===== src/rtl/fifo_reader.sv =====
`default_nettype none
// ============================================================================
//  Module   : fifo_reader
//  Purpose  : Read-side master for a FIFO with a 1-cycle registered read
//             latency. It issues reads, holds returning words in a 2-entry
//             skid buffer, and presents them as a valid/ready stream. It also
//             counts the words accepted downstream.
//  Ports    : clk        - clock, all state on the rising edge
//             rstn       - asynchronous reset, active low
//             en         - read enable; 0 stops new FIFO reads
//             clr        - synchronous clear of count (wins over a pop)
//             fifo_empty - FIFO empty flag
//             fifo_data  - FIFO data_out, valid the cycle after a read
//             fifo_rd_en - FIFO read enable (combinational)
//             m_valid    - stream word valid (registered)
//             m_ready    - downstream accepts the word
//             m_data     - stream word (head of buffer, registered)
//             count      - words accepted since reset/clr, wraps
//  Revision : 1.0 - initial release
// ============================================================================
module fifo_reader #(
   parameter int WIDTH = 8,
   parameter int CNT_W = 16
) (
   input  logic             clk,
   input  logic             rstn,
   input  logic             en,
   input  logic             clr,
   input  logic             fifo_empty,
   input  logic [WIDTH-1:0] fifo_data,
   output logic             fifo_rd_en,
   output logic             m_valid,
   input  logic             m_ready,
   output logic [WIDTH-1:0] m_data,
   output logic [CNT_W-1:0] count
);

   // Buffer state: ent0 is always the head, ent1 the second word.
   logic [1:0]       occ_q,   occ_d;
   logic             pend_q;
   logic [WIDTH-1:0] ent0_q,  ent0_d;
   logic [WIDTH-1:0] ent1_q,  ent1_d;
   logic             valid_q, valid_d;
   logic [CNT_W-1:0] count_q, count_d;

   logic             pop;
   logic [2:0]       inflight;
   logic [1:0]       occ_after_pop;

   always_comb begin
      pop = valid_q & m_ready;

      // Words that will be held or in flight after this cycle's pop.
      // A pop implies occ_q >= 1, so the subtraction cannot underflow.
      inflight = {1'b0, occ_q} + {2'b00, pend_q} - {2'b00, pop};

      // rstn is folded in so no read can escape while the block is in reset.
      fifo_rd_en = rstn & en & ~fifo_empty & (inflight < 3'd2);

      occ_after_pop = occ_q - {1'b0, pop};

      ent0_d = ent0_q;
      ent1_d = ent1_q;
      if (pop) begin
         ent0_d = ent1_q;
      end
      // The arriving word lands at the first free slot after the pop shift.
      if (pend_q) begin
         if (occ_after_pop == 2'd0) begin
            ent0_d = fifo_data;
         end else begin
            ent1_d = fifo_data;
         end
      end

      occ_d   = occ_after_pop + {1'b0, pend_q};
      valid_d = (occ_d != 2'd0);

      if (clr) begin
         count_d = '0;
      end else begin
         count_d = count_q + {{(CNT_W-1){1'b0}}, pop};
      end
   end

   always_ff @(posedge clk or negedge rstn) begin
      if (!rstn) begin
         occ_q   <= 2'd0;
         pend_q  <= 1'b0;
         ent0_q  <= '0;
         ent1_q  <= '0;
         valid_q <= 1'b0;
         count_q <= '0;
      end else begin
         occ_q   <= occ_d;
         pend_q  <= fifo_rd_en;
         ent0_q  <= ent0_d;
         ent1_q  <= ent1_d;
         valid_q <= valid_d;
         count_q <= count_d;
      end
   end

   assign m_valid = valid_q;
   assign m_data  = ent0_q;
   assign count   = count_q;

endmodule
`default_nettype wire


===== config.mk =====
export PLATFORM = asap7
export DESIGN_NAME = fifo_reader
export DESIGN_NICKNAME = d
export VERILOG_FILES = /design/src/rtl/fifo_reader.sv
export SDC_FILE = /design/constraint.sdc
export NUM_CORES = 1
export LEC_CHECK = 0
export BUFFER_PORTS_ARGS = -buffer_cell BUFx2_ASAP7_75t_R
export CORE_UTILIZATION = 35
export CORNER = TC
export DETAILED_ROUTE_END_ITERATION = 8
export PLACE_DENSITY_LB_ADDON = 0.05
export SETUP_SLACK_MARGIN = 15.0
export SLEW_MARGIN = 10
export SYNTH_ARGS = -nofsm -noshare
export SYNTH_HDL_FRONTEND = slang
export SYNTH_SLANG_ARGS = --single-unit

===== constraint.sdc =====
# times in ps, capacitances in fF
create_clock -name clk -period 340 [get_ports clk]
set_input_delay 68 -clock clk [delete_from_list [all_inputs] [get_ports clk]]
set_output_delay 68 -clock clk [all_outputs]
set_load 2 [all_outputs]

===== asap7_excerpts/config.mk =====
# From asap7/config.mk (excerpt)
# The design's config.mk overrides what is set with ?=.
export DONT_USE_CELLS          = *x1p*_ASAP7* *xp*_ASAP7*
export DONT_USE_CELLS          += SDF* ICG*
export IO_PLACER_H             ?= M4
export IO_PLACER_V             ?= M5
export PLACE_DENSITY ?= 0.60
export MIN_ROUTING_LAYER       ?= M2
export MIN_CLK_ROUTING_LAYER   ?= M4
export MAX_ROUTING_LAYER       ?= M7

===== asap7_excerpts/tech.lef =====
# From asap7/lef/asap7_tech_1x_201209.lef (excerpt)
LAYER M2
  TYPE ROUTING ;
  DIRECTION HORIZONTAL ;
  WIDTH 0.018 ;
  PITCH 0.045 0.036 ;
END M2
LAYER M3
  TYPE ROUTING ;
  DIRECTION VERTICAL ;
  PITCH 0.036 ;
  WIDTH 0.018 ;
END M3
LAYER M4
  TYPE ROUTING ;
  DIRECTION HORIZONTAL ;
  PITCH 0.048 ;
  WIDTH 0.024 ;
END M4
LAYER M5
  TYPE ROUTING ;
  DIRECTION VERTICAL ;
  PITCH 0.048 ;
  WIDTH 0.024 ;
END M5
LAYER M6
  TYPE ROUTING ;
  DIRECTION HORIZONTAL ;
  PITCH 0.064 ;
  WIDTH 0.032 ;
END M6
LAYER M7
  TYPE ROUTING ;
  DIRECTION VERTICAL ;
  PITCH 0.064 ;
  WIDTH 0.032 ;
  TYPE ROUTING ;
  DIRECTION VERTICAL ;
END M7
# From asap7/lef/asap7sc7p5t_28_R_1x_220121a.lef (excerpt)
SITE asap7sc7p5t
  CLASS CORE ;
  SIZE 0.054 BY 0.270 ;
END asap7sc7p5t

===== asap7_excerpts/setRC.tcl =====
# From asap7/setRC.tcl (excerpt)
# kohm/um and fF/um, for estimates until the routed wires are extracted.
set_layer_rc -layer M2 -resistance 4.62311E-02 -capacitance 1.84542E-01
set_layer_rc -layer M3 -resistance 3.63251E-02 -capacitance 1.53955E-01
set_layer_rc -layer M4 -resistance 2.03083E-02 -capacitance 1.89434E-01
set_layer_rc -layer M5 -resistance 1.93005E-02 -capacitance 1.71593E-01
set_layer_rc -layer M6 -resistance 1.18619E-02 -capacitance 1.76146E-01
set_layer_rc -layer M7 -resistance 1.25311E-02 -capacitance 1.47030E-01
set_wire_rc -signal -resistance 3.23151E-02 -capacitance 1.73323E-01
set_wire_rc -clock -resistance 5.13971E-02 -capacitance 1.44549E-01

===== asap7_excerpts/cells.lib =====
/* Excerpt of the cell library that the flow read, with its values unchanged. Cells: for some kinds
   of gate, the type with the most total area after synthesis of run 1. Some cells of the worst
   setup path after synthesis of run 1 are included. Some of that path's arcs have their delay
   table, in full. Units and nominal conditions, the same in each file, are given once. Everything
   else is left out. */
/* asap7/lib/NLDM/asap7sc7p5t_AO_RVT_TT_nldm_211120.lib.gz */
library (asap7sc7p5t_AO_RVT_TT_nldm_211120) {
  delay_model : table_lookup;
  capacitive_load_unit (1,ff);
  leakage_power_unit : "1pW";
  time_unit : "1ps";
  voltage_unit : "1V";
  nom_temperature : 25;
  nom_voltage : 0.7;
  operating_conditions (PVT_0P7V_25C) {
    process : 1;
    temperature : 25;
    voltage : 0.7;
  }
  cell (AOI211x1_ASAP7_75t_R) {
    area : 0.17496;
    leakage_power () {
      value : 89.8689;
    }
    pin (Y) {
      direction : output;
      function : "(!A1 * !B * !C) + (!A2 * !B * !C)";
      max_capacitance : 46.08;
    }
    pin (A1) {
      direction : input;
      capacitance : 0.821352;
    }
    pin (A2) {
      direction : input;
      capacitance : 0.905058;
    }
    pin (B) {
      direction : input;
      capacitance : 0.880672;
    }
    pin (C) {
      direction : input;
      capacitance : 0.96419;
    }
  }
}
/* asap7/lib/NLDM/asap7sc7p5t_INVBUF_RVT_TT_nldm_220122.lib.gz */
library (asap7sc7p5t_INVBUF_RVT_TT_nldm_211120) {
  cell (INVx1_ASAP7_75t_R) {
    area : 0.04374;
    leakage_power () {
      value : 51.1588;
    }
    pin (Y) {
      direction : output;
      function : "!A";
      max_capacitance : 46.08;
    }
    pin (A) {
      direction : input;
      capacitance : 0.619928;
    }
  }
}
/* asap7/lib/NLDM/asap7sc7p5t_OA_RVT_TT_nldm_211120.lib.gz */
library (asap7sc7p5t_OA_RVT_TT_nldm_211120) {
  lu_table_template (delay_template_7x7_x1) {
    variable_1 : input_net_transition;
    variable_2 : total_output_net_capacitance;
  }
  cell (OA211x2_ASAP7_75t_R) {
    area : 0.11664;
    pin (Y) {
      direction : output;
      function : "(A1 * B * C) + (A2 * B * C)";
      max_capacitance : 92.16;
      timing () {
        related_pin : "A2";
        timing_sense : positive_unate;
        timing_type : combinational;
        cell_rise (delay_template_7x7_x1) {
          index_1 ("5, 10, 20, 40, 80, 160, 320");
          index_2 ("1.44, 2.88, 5.76, 11.52, 23.04, 46.08, 92.16");
          values ( \
            "25.6202, 29.7488, 36.6536, 48.8495, 71.9812, 117.597, 208.579", \
            "26.9436, 31.0814, 37.9788, 50.1807, 73.312, 118.939, 209.918", \
            "29.9906, 34.1595, 41.0495, 53.2659, 76.3967, 122.02, 213", \
            "35.6082, 39.7212, 46.6285, 58.8418, 81.9002, 127.527, 218.516", \
            "43.3734, 47.622, 54.6366, 67.0652, 90.2958, 135.911, 226.918", \
            "53.8112, 58.2052, 65.3006, 77.6609, 101.165, 146.851, 237.911", \
            "66.3498, 71.3217, 78.7288, 91.3359, 114.407, 160.049, 251.19" \
          );
        }
      }
    }
    pin (A1) {
      direction : input;
      capacitance : 0.488092;
    }
    pin (A2) {
      direction : input;
      capacitance : 0.516908;
    }
    pin (B) {
      direction : input;
      capacitance : 0.393812;
    }
    pin (C) {
      direction : input;
      capacitance : 0.404454;
    }
  }
}
/* asap7/lib/NLDM/asap7sc7p5t_SEQ_RVT_TT_nldm_220123.lib */
library (asap7sc7p5t_SEQ_RVT_TT_nldm_220123) {
  lu_table_template (delay_template_7x7) {
    variable_1 : input_net_transition;
    variable_2 : total_output_net_capacitance;
  }
  cell (DFFASRHQNx1_ASAP7_75t_R) {
    area : 0.37908;
    leakage_power () {
      value : 288.555;
    }
    pin (QN) {
      direction : output;
      function : "IQN";
      max_capacitance : 46.08;
      timing () {
        related_pin : "CLK";
        timing_sense : non_unate;
        timing_type : rising_edge;
        cell_fall (delay_template_7x7) {
          index_1 ("5, 10, 20, 40, 80, 160, 320");
          index_2 ("0.72, 1.44, 2.88, 5.76, 11.52, 23.04, 46.08");
          values ( \
            "52.3163, 58.133, 67.2161, 80.6453, 102.26, 141.037, 216.121", \
            "54.0278, 59.8579, 68.9454, 82.3745, 103.994, 142.767, 217.848", \
            "57.3852, 63.2169, 72.3062, 85.7377, 107.359, 146.133, 221.215", \
            "63.0432, 68.8819, 77.9739, 91.4094, 113.046, 151.79, 226.828", \
            "71.2421, 77.1001, 86.1947, 99.6339, 121.274, 160.028, 235.072", \
            "82.509, 88.3227, 97.4044, 110.844, 132.466, 171.227, 246.26", \
            "97.6352, 103.419, 112.47, 125.896, 147.549, 186.348, 261.403" \
          );
        }
      }
    }
    pin (CLK) {
      direction : input;
      capacitance : 0.462899;
    }
    pin (D) {
      direction : input;
      capacitance : 0.561679;
    }
    pin (RESETN) {
      direction : input;
      capacitance : 0.73979;
    }
    pin (SETN) {
      direction : input;
      capacitance : 1.07945;
    }
    ff (IQN,IQNN) {
      clear : "!SETN";
      clocked_on : "CLK";
      next_state : "!D";
      preset : "!RESETN";
    }
  }
}
/* asap7/lib/NLDM/asap7sc7p5t_SIMPLE_RVT_TT_nldm_211120.lib.gz */
library (asap7sc7p5t_SIMPLE_RVT_TT_nldm_211120) {
  cell (AND3x1_ASAP7_75t_R) {
    area : 0.08748;
    leakage_power () {
      value : 100.76;
    }
    pin (Y) {
      direction : output;
      function : "(A * B * C)";
      max_capacitance : 46.08;
    }
    pin (A) {
      direction : input;
      capacitance : 0.589755;
    }
    pin (B) {
      direction : input;
      capacitance : 0.553015;
    }
    pin (C) {
      direction : input;
      capacitance : 0.55229;
    }
  }
}

# After elaboration in Yosys (flattened, before gate mapping)

Cells that the tools add are included.

Order comparisons: 1
Bitwise gates (word level): 6
Reductions and logical operators: 3
Multiplexer cells: 4
$add $sub $neg: 5

Operator list:

| cell                                                       | number |
|---|---|
| two-way mux 8 bit                                          | 3 |
| adder 16 x 1 -> 16 bit                                     | 1 |
| two-way mux 16 bit                                         | 1 |
| bitwise AND 1 bit                                          | 4 |
| adder 2 x 1 -> 3 bit                                       | 1 |
| less-than comparator 3 x 2 -> 1 bit, second input constant | 1 |
| subtractor 3 x 1 -> 3 bit                                  | 1 |
| adder 2 x 1 -> 2 bit                                       | 1 |
| zero test 2 bit                                            | 1 |
| NOT 1 bit                                                  | 2 |
| AND reduction 2 bit                                        | 1 |
| nonzero test 2 bit                                         | 1 |
| subtractor 2 x 1 -> 2 bit                                  | 1 |

Register bits: 36
Word-level logic and storage cells: 25

# Longest topological paths before layout

Gate-level depths: netlist of run 1.

Depth after elaboration: 5
Gate-level depth with buffers: 7
Mapped depth without buffers: 5

# Least setup slack after synthesis of run 1

OpenSTA, ideal clock, no wires.

Kind: reg2out
From: register valid_q, in the netlist m_valid
To: output port fifo_rd_en
Setup slack: 51.5 ps
Data required time: 272.0 ps
Stages on the path, launching flop included: 6
Arrival: 220.5 ps
Cells stage by stage: DFFASRHQNx1 > INVx1 > BUFx2 > AND3x1 > OA211x2 > AND4x1

Cells in the longest elaborated chain, start to end: 4

RTL lines:

| element                             | line | RTL |
|---|---|---|
| from (decl)                         | 43   | `logic valid_q, valid_d;` |
| from (signal assigned)              | 99   | `valid_q <= valid_d;` |
| bitwise AND 1 bit                   | 51   | `pop = valid_q & m_ready;` |
| subtractor 3 x 1 -> 3 bit           | 55   | `inflight = {1'b0, occ_q} + {2'b00, pend_q} - {2'b00, pop};` |
| less-than comparator 3 x 2 -> 1 bit | 58   | `fifo_rd_en = rstn & en & ~fifo_empty & (inflight < 3'd2);` |
| bitwise AND 1 bit                   | 58   |  |
| to (decl)                           | 31   | `output logic fifo_rd_en,` |

No other way between the ends.

# Final worst setup path of run 1

Ends and elaborated chain as after synthesis.

# The excerpt's cells in the synthesized netlist of run 1

Cells by type:

| library cell                  | number | area of all instances (µm²) |
|---|---|---|
| DFFASRHQNx1                   | 36     | 13.647 |
| INVx1                         | 39     | 1.706 |
| AND3x1                        | 17     | 1.487 |
| AOI211x1                      | 8      | 1.400 |
| OA211x2                       | 2      | 0.233 |
| types not in the excerpt (19) | 91     | 9.521 |
| total                         | 193    | 27.994 |

# Slew, load and delay along the worst setup path after synthesis of run 1

OpenSTA, ideal clock, no wires.

Kind: reg2out
Clock arrival at the launching flip-flop: 0.0 ps

Arc by arc:

| library cell | pins      | edges        | slew at the input (ps) | fanout | output load (fF) | cell delay (ps) |
|---|---|---|---|---|---|---|
| DFFASRHQNx1  | CLK to QN | rise to fall | 0.0                    | 5      | 2.79             | 64.9 |
| INVx1        | A to Y    | fall to rise | 37.5                   | 4      | 2.65             | 26.2 |
| BUFx2        | A to Y    | rise to rise | 31.6                   | 10     | 6.97             | 37.2 |
| AND3x1       | C to Y    | rise to rise | 34.4                   | 1      | 0.52             | 27.1 |
| OA211x2      | A2 to Y   | rise to rise | 11.6                   | 1      | 0.57             | 24.9 |
| AND4x1       | D to Y    | rise to rise | 11.0                   | 2      | 2.56             | 40.2 |

Arrival: 220.5 ps
Data required time: 272.0 ps
Setup slack: 51.5 ps

==> reports/qor.yml, run 1 <==
post-dp-hpwl_microns: 389
synthCells: 193
cp.required_ps: 272
tritoncts: "built"
mostFrequentLayoutCell: "BUFx2_ASAP7_75t_R"
timing.hold.ws_ps: 31.4
worst_path_most_repeated_cell: "BUFx3_ASAP7_75t_R"
drv_slew: 0
route.vias.total: 1969
clk_path_buf_depth: 2
yosys_register_bits: 36
clkSinkCount: 36
m4RoutedLength_microns: 45
maximum_number_of_pins_on_one_net_before_global_route_repair: 37
reg2reg_depth: 5
worst_hold_startpoint: "fifo_data[7]"
final.period_utilization: 0.977
p_switching_uw: 146
fin_ws_ps: 7.74
nNetsFinal: 289
cts_root_buffer: "BUFx2_ASAP7_75t_R"
rr_endpoint: "count[15]"
clkPwrFrac: 0.171
powerDensity_nw_per_um2: 11900
synthesis.yosys.warnings: 1
synth.yosys.seq_area_share: 0.488
result_of_the_run: "finished, final reports clean"
worst_ir_drop_vdd_uv: 2830
drtAntennaViolNets: 0
worst-path-max-fanout: 4
maxClockFrequency_mhz: 3010
timing.critical_path.to_type: "output pin"
final-instance-count-excl-fill: 340
leakagePower_uw: 0.0250
seq_power_share: 0.420
crit_path_top_delay_cell: "DFFASRHQNx1_ASAP7_75t_R"
worstPathCellList: "INVx2 > BUFx3 > AND3x1 > OA211x2 > AND4x1 > BUFx3"
synth.area.top_cells: "DFFASRHQNx1_ASAP7_75t_R 49%, INVx1_ASAP7_75t_R 6.1%, AND3x1_ASAP7_75t_R 5.3%, AOI211x1_ASAP7_75t_R 5.0%, OR3x1_ASAP7_75t_R 4.7%"
count_of_hold_fix_buffers_inserted_at_cts: 0
critPathArrivalTime_ps: 264
critical-path-max-stage-delay_ps: 70
start_util: 0.364
mostFrequentLayoutCells: "45 x BUFx2_ASAP7_75t_R, 38 x INVx1_ASAP7_75t_R, 36 x DFFASRHQNx1_ASAP7_75t_R, 36 x TIEHIx1_ASAP7_75t_R, 17 x AND3x1_ASAP7_75t_R"
post_detailed_route_via_to_cell_ratio: 5.79
clock_tree.htree_level_count: 2
grt_pass1_vias: 1859
fp.dieW_microns: 10.9
grt_use_total: 0.0586
synth_area_leader_cell: "DFFASRHQNx1_ASAP7_75t_R"
drt_pass1_iterations: 3
grt_pass1_wl_microns: 898
drt-wirelength-per-cell_microns: 1.64
num_io_pins: 40
hold_viol: 0
detail_route.iter0.violations: 46
clock-skew-final_ps: 4.16
worst-setup-path-type: "reg -> out"
tightest_slew_ps: 133
numPlacedInstances: 328
worst_path_dominant_cell_family: "flip-flops"
pre_cts_slack_ps: 29.3
route.detailed.drc: 0
total_congestion_overflow_after_global_routing: 0
clk_latency_ps: 52
floorplan.die.height_microns: 10.9
floorplan.die_area_sq_um: 120
worstSetupPathDepth: 6
share_of_final_layout_standard_cells_stronger_than_drive_strength_1: 0.326
route.m3.wl_microns: 259
power_frac_comb: 0.409
totalWireLength_microns: 556
cts.reportedPaths.clkPinSlew_ps: 33
cap_violations: 0
worst_hold_path_type: "in -> reg"
placementRows: 32
critPathLaunchType: "register"
final_period_minus_worst_setup_slack_ps: 332
port_buffers: 39
globalplace.congestion: 0.511
netlist-cell-type-count: 24
area_growth_syn_to_layout_pct: 25.5
slew_headroom: 0.583
setup.reg_to_reg.worst_slack_ps: 27
final_count_of_negative_setup_slack_endpoints: 0
mappedNetlistArea_sq_um: 28.0
n_antenna_cell: 0
synth_area_per_cell_sq_um: 0.145
holdPathEnd: "m_data[7]"
grt_setup_unrepaired: "true"
r2r-start: "count[0]"
drt-m2-wl_microns: 234
synth_largest_type_area_fraction: 0.488
critical_path.n_buffers_inverters: 3
hold_depth: 2
power_report.internal_total_uw: 273
sw_ratio: 0.349
cts_inserted_buffers: 5
total_core_area_sq_um: 77.0
==> worst max-delay path by stage <==
stage	to	startpoint	slack [ps]
after floorplan	fifo_rd_en	m_valid	51
after global placement	count[12]	count[0]	30
after detailed placement	count[12]	m_ready	29
after CTS	fifo_rd_en	m_valid	7
after global routing	fifo_rd_en	m_valid	-6
final	fifo_rd_en	m_valid	8
==> state kept, by name (all words and copies together) (netlist names) <==
name	flops
count	16
ent1_q	8
m_data	8
m_valid	1
occ_q	2
pend_q	1
==> cell usage after synthesis, drive strengths merged <==
cell       number
AND2            8
INV            39
NAND2           4
DFFASRHQN      36
NOR2            2
OR5             7
OAI21           5
AND3           18
XNOR2          10
AND4            1
OR4             3
TIEHI           1
AOI211          8
OA211           2
BUF            11
OR3            15
AO21           10
OA21           11
OR2             2
==> layout make-up <==
cell class / instances / area (sq um)
tap: 64 / 1.87
multi-input combinational: 106 / 11.7
sequential: 36 / 13.6
tie: 36 / 1.57
fill: 445 / 41.9
inverter: 39 / 1.72
timing repair buffer: 51 / 3.91
clock buffer: 8 / 0.685
==> routing by layer <==
layer | vias up | track usage | share of wire
M1 | 757 | - | -
M2 | 1106 | 0.136 | 0.42
M3 | 80 | 0.107 | 0.47
M4 | 26 | 0.0259 | 0.081
M5 | 0 | 0.0200 | 0.031
M6 | 0 | 0 | 0
M7 | - | 0 | 0
==> power groups by stage <==
stage               clock network, uW  logic [uW]  registers [uW]
floorplan                           0         129             178
detailed placement                  0         167             180
global placement                    0         167             180
finish                           71.6         172             176
global route                     77.3         182             179
CTS                              73.5         174             176
==> per-stage QoR <==
step / util / cell area [sq um] / TNS, ps / total power (uW)
final: 0.456 / 35.1 / 0 / 420
after global routing: 0.456 / 35.1 / -5.96 / 439
after CTS: 0.456 / 35.1 / 0 / 424
after floorplan: - / 29.5 / 0 / 306
after detailed placement: 0.442 / 34.1 / 0 / 347
after global placement: 0.442 / 34.1 / 0 / 347
==> what timing repair did <==
item	in CTS	in global routing
gates cloned	0	0
setup buffers	4	0
pin swaps	5	0
endpoints found under the setup margin	1	1
gates resized for setup	2	0
==> logic make-up after synthesis <==
| logic type | synth area share |
|---|---|
| buf+inv | 0.0922 |
| other cells | 0.00156 |
| simple gates | 0.208 |
| flops | 0.488 |
| compound gates | 0.151 |
| xor+xnor | 0.0599 |
Note: power is estimated with default switching activity, not from simulation.
==> run 2, diff against run 1 <==
--- a/config.mk
+++ b/config.mk
@@ -10,7 +10,6 @@
 export CORNER = TC
 export DETAILED_ROUTE_END_ITERATION = 8
 export PLACE_DENSITY_LB_ADDON = 0.05
-export SETUP_SLACK_MARGIN = 15.0
 export SLEW_MARGIN = 10
 export SYNTH_ARGS = -nofsm -noshare
 export SYNTH_HDL_FRONTEND = slang
==> reports/qor.yml, run 2 (synthesis gave the netlist of run 1 again) <==
result_of_the_run: "finished, final reports clean"
clock_tree.htree_level_count: 2  # unchanged
powerDensity_nw_per_um2: 12000  # about the same
drv_slew: 0  # unchanged
critPathLaunchType: "register"
fp.dieW_microns: 10.9  # unchanged
critPathArrivalTime_ps: 266  # about the same
maxClockFrequency_mhz: 3000  # -0.41%
route.detailed.drc: 0  # unchanged
worst_ir_drop_vdd_uv: 2820  # -0.22%
cp.required_ps: 272  # about the same
drt-wirelength-per-cell_microns: 1.64  # +0.29%
critical-path-max-stage-delay_ps: 70  # about the same
worstPathCellList: "INVx2 > AO21x1 > AO21x1 > OA211x2 > AND4x1 > BUFx3"
detail_route.iter0.violations: 50  # +8.7%
worst_hold_path_type: "in -> reg"
grt_use_total: 0.0586  # unchanged
grt_pass1_vias: 1867  # +0.43%
timing.critical_path.to_type: "output pin"
drt-m2-wl_microns: 234  # unchanged
topRoutingLayerUsed: "M5"
total_core_area_sq_um: 77.0  # unchanged
cap_violations: 0  # unchanged
m4RoutedLength_microns: 46  # +2.2%
hold_viol: 0  # unchanged
drtAntennaViolNets: 0  # unchanged
tritoncts: "built"
fin_area_sq_um: 35.0  # -0.25%
drt_pass1_iterations: 3  # unchanged
clkSinkCount: 36  # unchanged
area_growth_syn_to_layout_pct: 25.2
final_period_minus_worst_setup_slack_ps: 334  # +1.38 ps
start_util: 0.364  # unchanged
n_antenna_cell: 0  # unchanged
largest_reg_flops: 16  # unchanged
post_dp_cell_area_sq_um: 34.1  # unchanged
worst_path_most_repeated_cell: "AO21x1_ASAP7_75t_R"
fin_ws_ps: 6.36  # -1.38 ps
cts_root_buffer: "BUFx2_ASAP7_75t_R"
worst-path-max-fanout: 4  # unchanged
report.power.total_uw: 419  # -0.18%
post_detailed_route_via_to_cell_ratio: 5.82  # +0.55%
floorplan.die_area_sq_um: 120  # unchanged
final_count_of_negative_setup_slack_endpoints: 0  # unchanged
cts.reportedPaths.clkPinSlew_ps: 32  # about the same
tightest_slew_ps: 133  # -0.101 ps
leakagePower_uw: 0.0248  # -0.71%
route.m3.wl_microns: 258  # -0.39%
maximum_number_of_pins_on_one_net_before_global_route_repair: 37  # unchanged
post-dp-hpwl_microns: 389  # unchanged
clock-skew-final_ps: 4.09  # -0.0672 ps
pre_cts_slack_ps: 29.3  # unchanged
setup.reg_to_reg.worst_slack_ps: 27  # about the same
timing.hold.ws_ps: 28.7  # -2.74 ps
nNetsFinal: 288  # -0.35%
clk_path_buf_depth: 2  # unchanged
cts_inserted_buffers: 5  # unchanged
mostFrequentLayoutCells: "45 x BUFx2_ASAP7_75t_R, 38 x INVx1_ASAP7_75t_R, 36 x DFFASRHQNx1_ASAP7_75t_R, 36 x TIEHIx1_ASAP7_75t_R, 17 x AND3x1_ASAP7_75t_R"
totalWireLength_microns: 556  # unchanged
worst-setup-path-type: "reg -> out"
mostFrequentLayoutCell: "BUFx2_ASAP7_75t_R"
grt_pass1_wl_microns: 898  # unchanged
slew_headroom: 0.584  # about the same
port_buffers: 39  # unchanged
crit_path_top_delay_cell: "DFFASRHQNx1_ASAP7_75t_R"
total_congestion_overflow_after_global_routing: 0  # unchanged
grt_setup_unrepaired: "true"
num_io_pins: 40  # unchanged
floorplan.die.height_microns: 10.9  # unchanged
route.vias.total: 1974  # +0.25%
final.period_utilization: 0.981  # +0.00406
clk_latency_ps: 52  # about the same
globalplace.congestion: 0.511  # unchanged
placementRows: 32  # unchanged
share_of_final_layout_standard_cells_stronger_than_drive_strength_1: 0.324  # -0.00245
run 2: metal layers:
| metal | global-route usage | vias to the layer above |
|---|---|---|
| M7 | 0 | - |
| M6 | 0 | 0 |
| M5 | 0.0200 | 0 |
| M4 | 0.0259 | 26 |
| M3 | 0.107 | 84 |
| M2 | 0.136 | 1109 |
| M1 | - | 755 |
run 2: stage by stage:
step	setup TNS (ps)	util	cells
4_1_cts	0	0.454	338
3_5_place_dp	0	0.442	328
3_3_place_gp	0	0.442	328
5_1_grt	-6.43	0.455	339
6_report	0	0.455	339
2_1_floorplan	0	-	228
run 2: worst max-delay path: cells and delay by family, from the launching register on:
kind	cells	cell delay, ps
buffers and inverters	2	40
AO/OA/AOI/OAI	3	71
flip-flops	1	70
AND/OR/NAND/NOR	1	31
run 2: power by group:
part	leakage [uW]	switching (uW)	total [uW]	internal, uW
Sequential	0.00599	23.9	176	152
Clock	0.000716	41.0	71.5	30.5
Combinational	0.0181	81.3	171	89.9
run 2: worst paths after layout:
kind | start | to | depth (start not counted)
hold reg to reg | count[14] | count[14] | 2
min in group asynchronous | rstn | m_data[0] | 2
hold / removal | en | pend_q | 2
setup reg to reg | count[0] | count[15] | 5
max in group asynchronous | rstn | m_data[5] | 2
setup / recovery | m_valid | fifo_rd_en | 6
run 2: repair_timing:
action | 4_1_cts | 5_1_grt
hold buffers | 0 | 0
setup buffers | 2 | 1
pin swaps | 2 | 3
cloned | 0 | 0
resized for setup | 2 | 0
endpoints found under the setup margin | 1 | 1
run 2: layout make-up:
cell class / instances / area (sq um)
clock buffers: 8 / 0.685
fillers: 447 / 41.9
inverters: 39 / 1.72
multi-input cells: 106 / 11.7
flip-flops and latches: 36 / 13.6
well taps: 64 / 1.87
tie cells: 36 / 1.57
repair buffers: 50 / 3.82
==> run 3, diff against run 2 <==
--- a/config.mk
+++ b/config.mk
@@ -6,6 +6,7 @@
 export NUM_CORES = 1
 export LEC_CHECK = 0
 export BUFFER_PORTS_ARGS = -buffer_cell BUFx2_ASAP7_75t_R
+export CAP_MARGIN = 5
 export CORE_UTILIZATION = 35
 export CORNER = TC
 export DETAILED_ROUTE_END_ITERATION = 8
==> constraint.sdc (replaced) <==
# times in ps, capacitances in fF
create_clock -name clk -period 350 [get_ports clk]
set_input_delay 70 -clock clk [delete_from_list [all_inputs] [get_ports clk]]
set_output_delay 70 -clock clk [all_outputs]
set_load 2 [all_outputs]
==> reports/qor.yml, run 3 (synthesis gave the netlist of run 1 again) <==
final.period_utilization: 0.975
worst_hold_path_type: "in -> reg"
num_io_pins: 40  # unchanged
final_period_minus_worst_setup_slack_ps: 341
worst_ir_drop_vdd_uv: 2550  # -9.9%
drt_pass1_iterations: 3  # unchanged
cp.required_ps: 280  # +8 ps
n_antenna_cell: 0  # unchanged
drv_slew: 0  # unchanged
grt_pass1_wl_microns: 882  # -1.8%
leakagePower_uw: 0.0244  # -1.5%
slew_headroom: 0.583  # -0.000700
total_core_area_sq_um: 77.0  # unchanged
port_buffers: 39  # unchanged
clk_latency_ps: 52  # about the same
power_report.internal_total_uw: 262  # -3.8%
route.vias.total: 1930  # -2.2%
cts_inserted_buffers: 5  # unchanged
post-dp-hpwl_microns: 383  # -1.5%
floorplan.die_area_sq_um: 120  # unchanged
mostFrequentLayoutCell: "BUFx2_ASAP7_75t_R"
clock-skew-final_ps: 4.41  # +0.314 ps
result_of_the_run: "finished, final reports clean"
cap_violations: 0  # unchanged
layout.filler_cells: 436  # -2.5%
timing.critical_path.to_type: "output pin"
critPathLaunchType: "register"
drt-wirelength-per-cell_microns: 1.60  # -2.4%
nNetsFinal: 285  # -1.0%
share_of_final_layout_standard_cells_stronger_than_drive_strength_1: 0.314  # -0.00998
maximum_number_of_pins_on_one_net_before_global_route_repair: 37  # unchanged
tritoncts: "built"
start_util: 0.364  # unchanged
route.detailed.drc: 0  # unchanged
timing.setup.tns_ps: 0  # unchanged
register_area_sq_um: 13.6  # unchanged
floorplan.die.height_microns: 10.9  # unchanged
post_detailed_route_via_to_cell_ratio: 5.76  # -1.1%
p_switching_uw: 140  # -4.2%
sw_ratio: 0.348  # -0.00101
grt_pass1_vias: 1861  # -0.32%
numPlacedInstances: 326  # -0.61%
drtAntennaViolNets: 0  # unchanged
clock_tree.htree_level_count: 2  # unchanged
final-instance-count-excl-fill: 335  # -1.2%
grt_use_total: 0.0569  # -0.00172
detail_route.iter0.violations: 49  # -2.0%
cts_root_buffer: "BUFx2_ASAP7_75t_R"
hold_viol: 0  # unchanged
tightest_slew_ps: 133  # +0.224 ps
fp.dieW_microns: 10.9  # unchanged
total_congestion_overflow_after_global_routing: 0  # unchanged
placementRows: 32  # unchanged
multi_input_area_sq_um: 11.7  # unchanged
final_count_of_negative_setup_slack_endpoints: 0  # unchanged
power_frac_comb: 0.403  # -0.006
grt_setup_unrepaired: "false"
area_growth_syn_to_layout_pct: 24.2
clk_path_buf_depth: 2  # unchanged
mostFrequentLayoutCells: "45 x BUFx2_ASAP7_75t_R, 38 x INVx1_ASAP7_75t_R, 36 x DFFASRHQNx1_ASAP7_75t_R, 36 x TIEHIx1_ASAP7_75t_R, 17 x AND3x1_ASAP7_75t_R"
globalplace.congestion: 0.504  # -1.4%
largest_reg_flops: 16  # unchanged
clkSinkCount: 36  # unchanged
maxClockFrequency_mhz: 2930
clkPwrFrac: 0.170  # about the same
totalWireLength_microns: 536  # -3.6%
worst-path-max-fanout: 11  # +7
cts.reportedPaths.clkPinSlew_ps: 32  # about the same
critPathArrivalTime_ps: 271  # +6 ps
seq_power_share: 0.427  # +0.006
worst-setup-path-type: "reg -> out"
powerDensity_nw_per_um2: 11600  # -3.2%
-- run 3: cell types whose count changed in the layout (fill, tap and decap cells not counted), sizes merged --
cell / previous run / this run
BUF: 58 / 54
-- run 3: final cells by class --
| type | count | share of cell area |
|---|---|---|
| tie | 36 | 0.0453 |
| multi-input combinational | 106 | 0.337 |
| inverter | 39 | 0.0495 |
| clock buffer | 7 | 0.0184 |
| tap | 64 | 0.0537 |
| sequential | 36 | 0.392 |
| timing repair buffer | 47 | 0.104 |
-- run 3: final timing paths --
path / slack, ps / depth (start not counted) / start / endpoint
min in group asynchronous: 47 / 2 / rstn / occ_q[1]
min reg2reg: 71 / 2 / count[14] / count[14]
max reg2reg: 38 / 5 / count[0] / count[9]
max in group asynchronous: 273 / 2 / rstn / count[11]
min: 31 / 2 / en / pend_q
max: 9 / 6 / m_valid / fifo_rd_en
-- run 3: power by group through the flow --
stage	clock [uW]	combinational [uW]	sequential, uW
floorplan	0	125	172
global placement	0	158	177
detailed placement	0	157	176
CTS	70.3	162	172
global route	73.3	172	174
finish	68.3	162	172
-- run 3: repair_timing --
item | CTS | global route
hold buffers | 0 | 0
endpoints found under the setup margin | 1 | 1
gates resized for setup | 1 | 1
setup buffers | 1 | 1
-- run 3: per-stage QoR --
stage	total power, uW	area, sq um	util	hold slack (ps)	setup slack [ps]
6_report	403	34.8	0.452	30.7	8.64
4_1_cts	404	34.7	0.450	28.6	1.50
5_1_grt	420	34.8	0.452	27.9	0.0223
3_3_place_gp	334	33.9	0.440	73.4	43.4
3_5_place_dp	334	33.9	0.440	73.1	41.3
2_1_floorplan	297	29.5	-	48.8	59.5
-- run 3: critical path: stages (launching register included) --
cell	delay (ps)
DFFASRHQNx1_ASAP7_75t_R	70
INVx2_ASAP7_75t_R	18
BUFx6f_ASAP7_75t_R	24
AND3x1_ASAP7_75t_R	25
OA211x2_ASAP7_75t_R	26
AND4x1_ASAP7_75t_R	34
BUFx2_ASAP7_75t_R	23
-- run 3: per-layer routing --
| metal | routed length (microns) | vias to the layer above | part of all wire | global-route usage |
|---|---|---|---|---|
| M6 | 0 | 0 | 0 | 0 |
| M1 | - | 746 | - | - |
| M3 | 240 | 81 | 0.45 | 0.103 |
| M5 | 18 | 0 | 0.034 | 0.0190 |
| M4 | 43 | 24 | 0.080 | 0.0239 |
| M7 | 0 | - | 0 | 0 |
| M2 | 234 | 1079 | 0.44 | 0.135 |
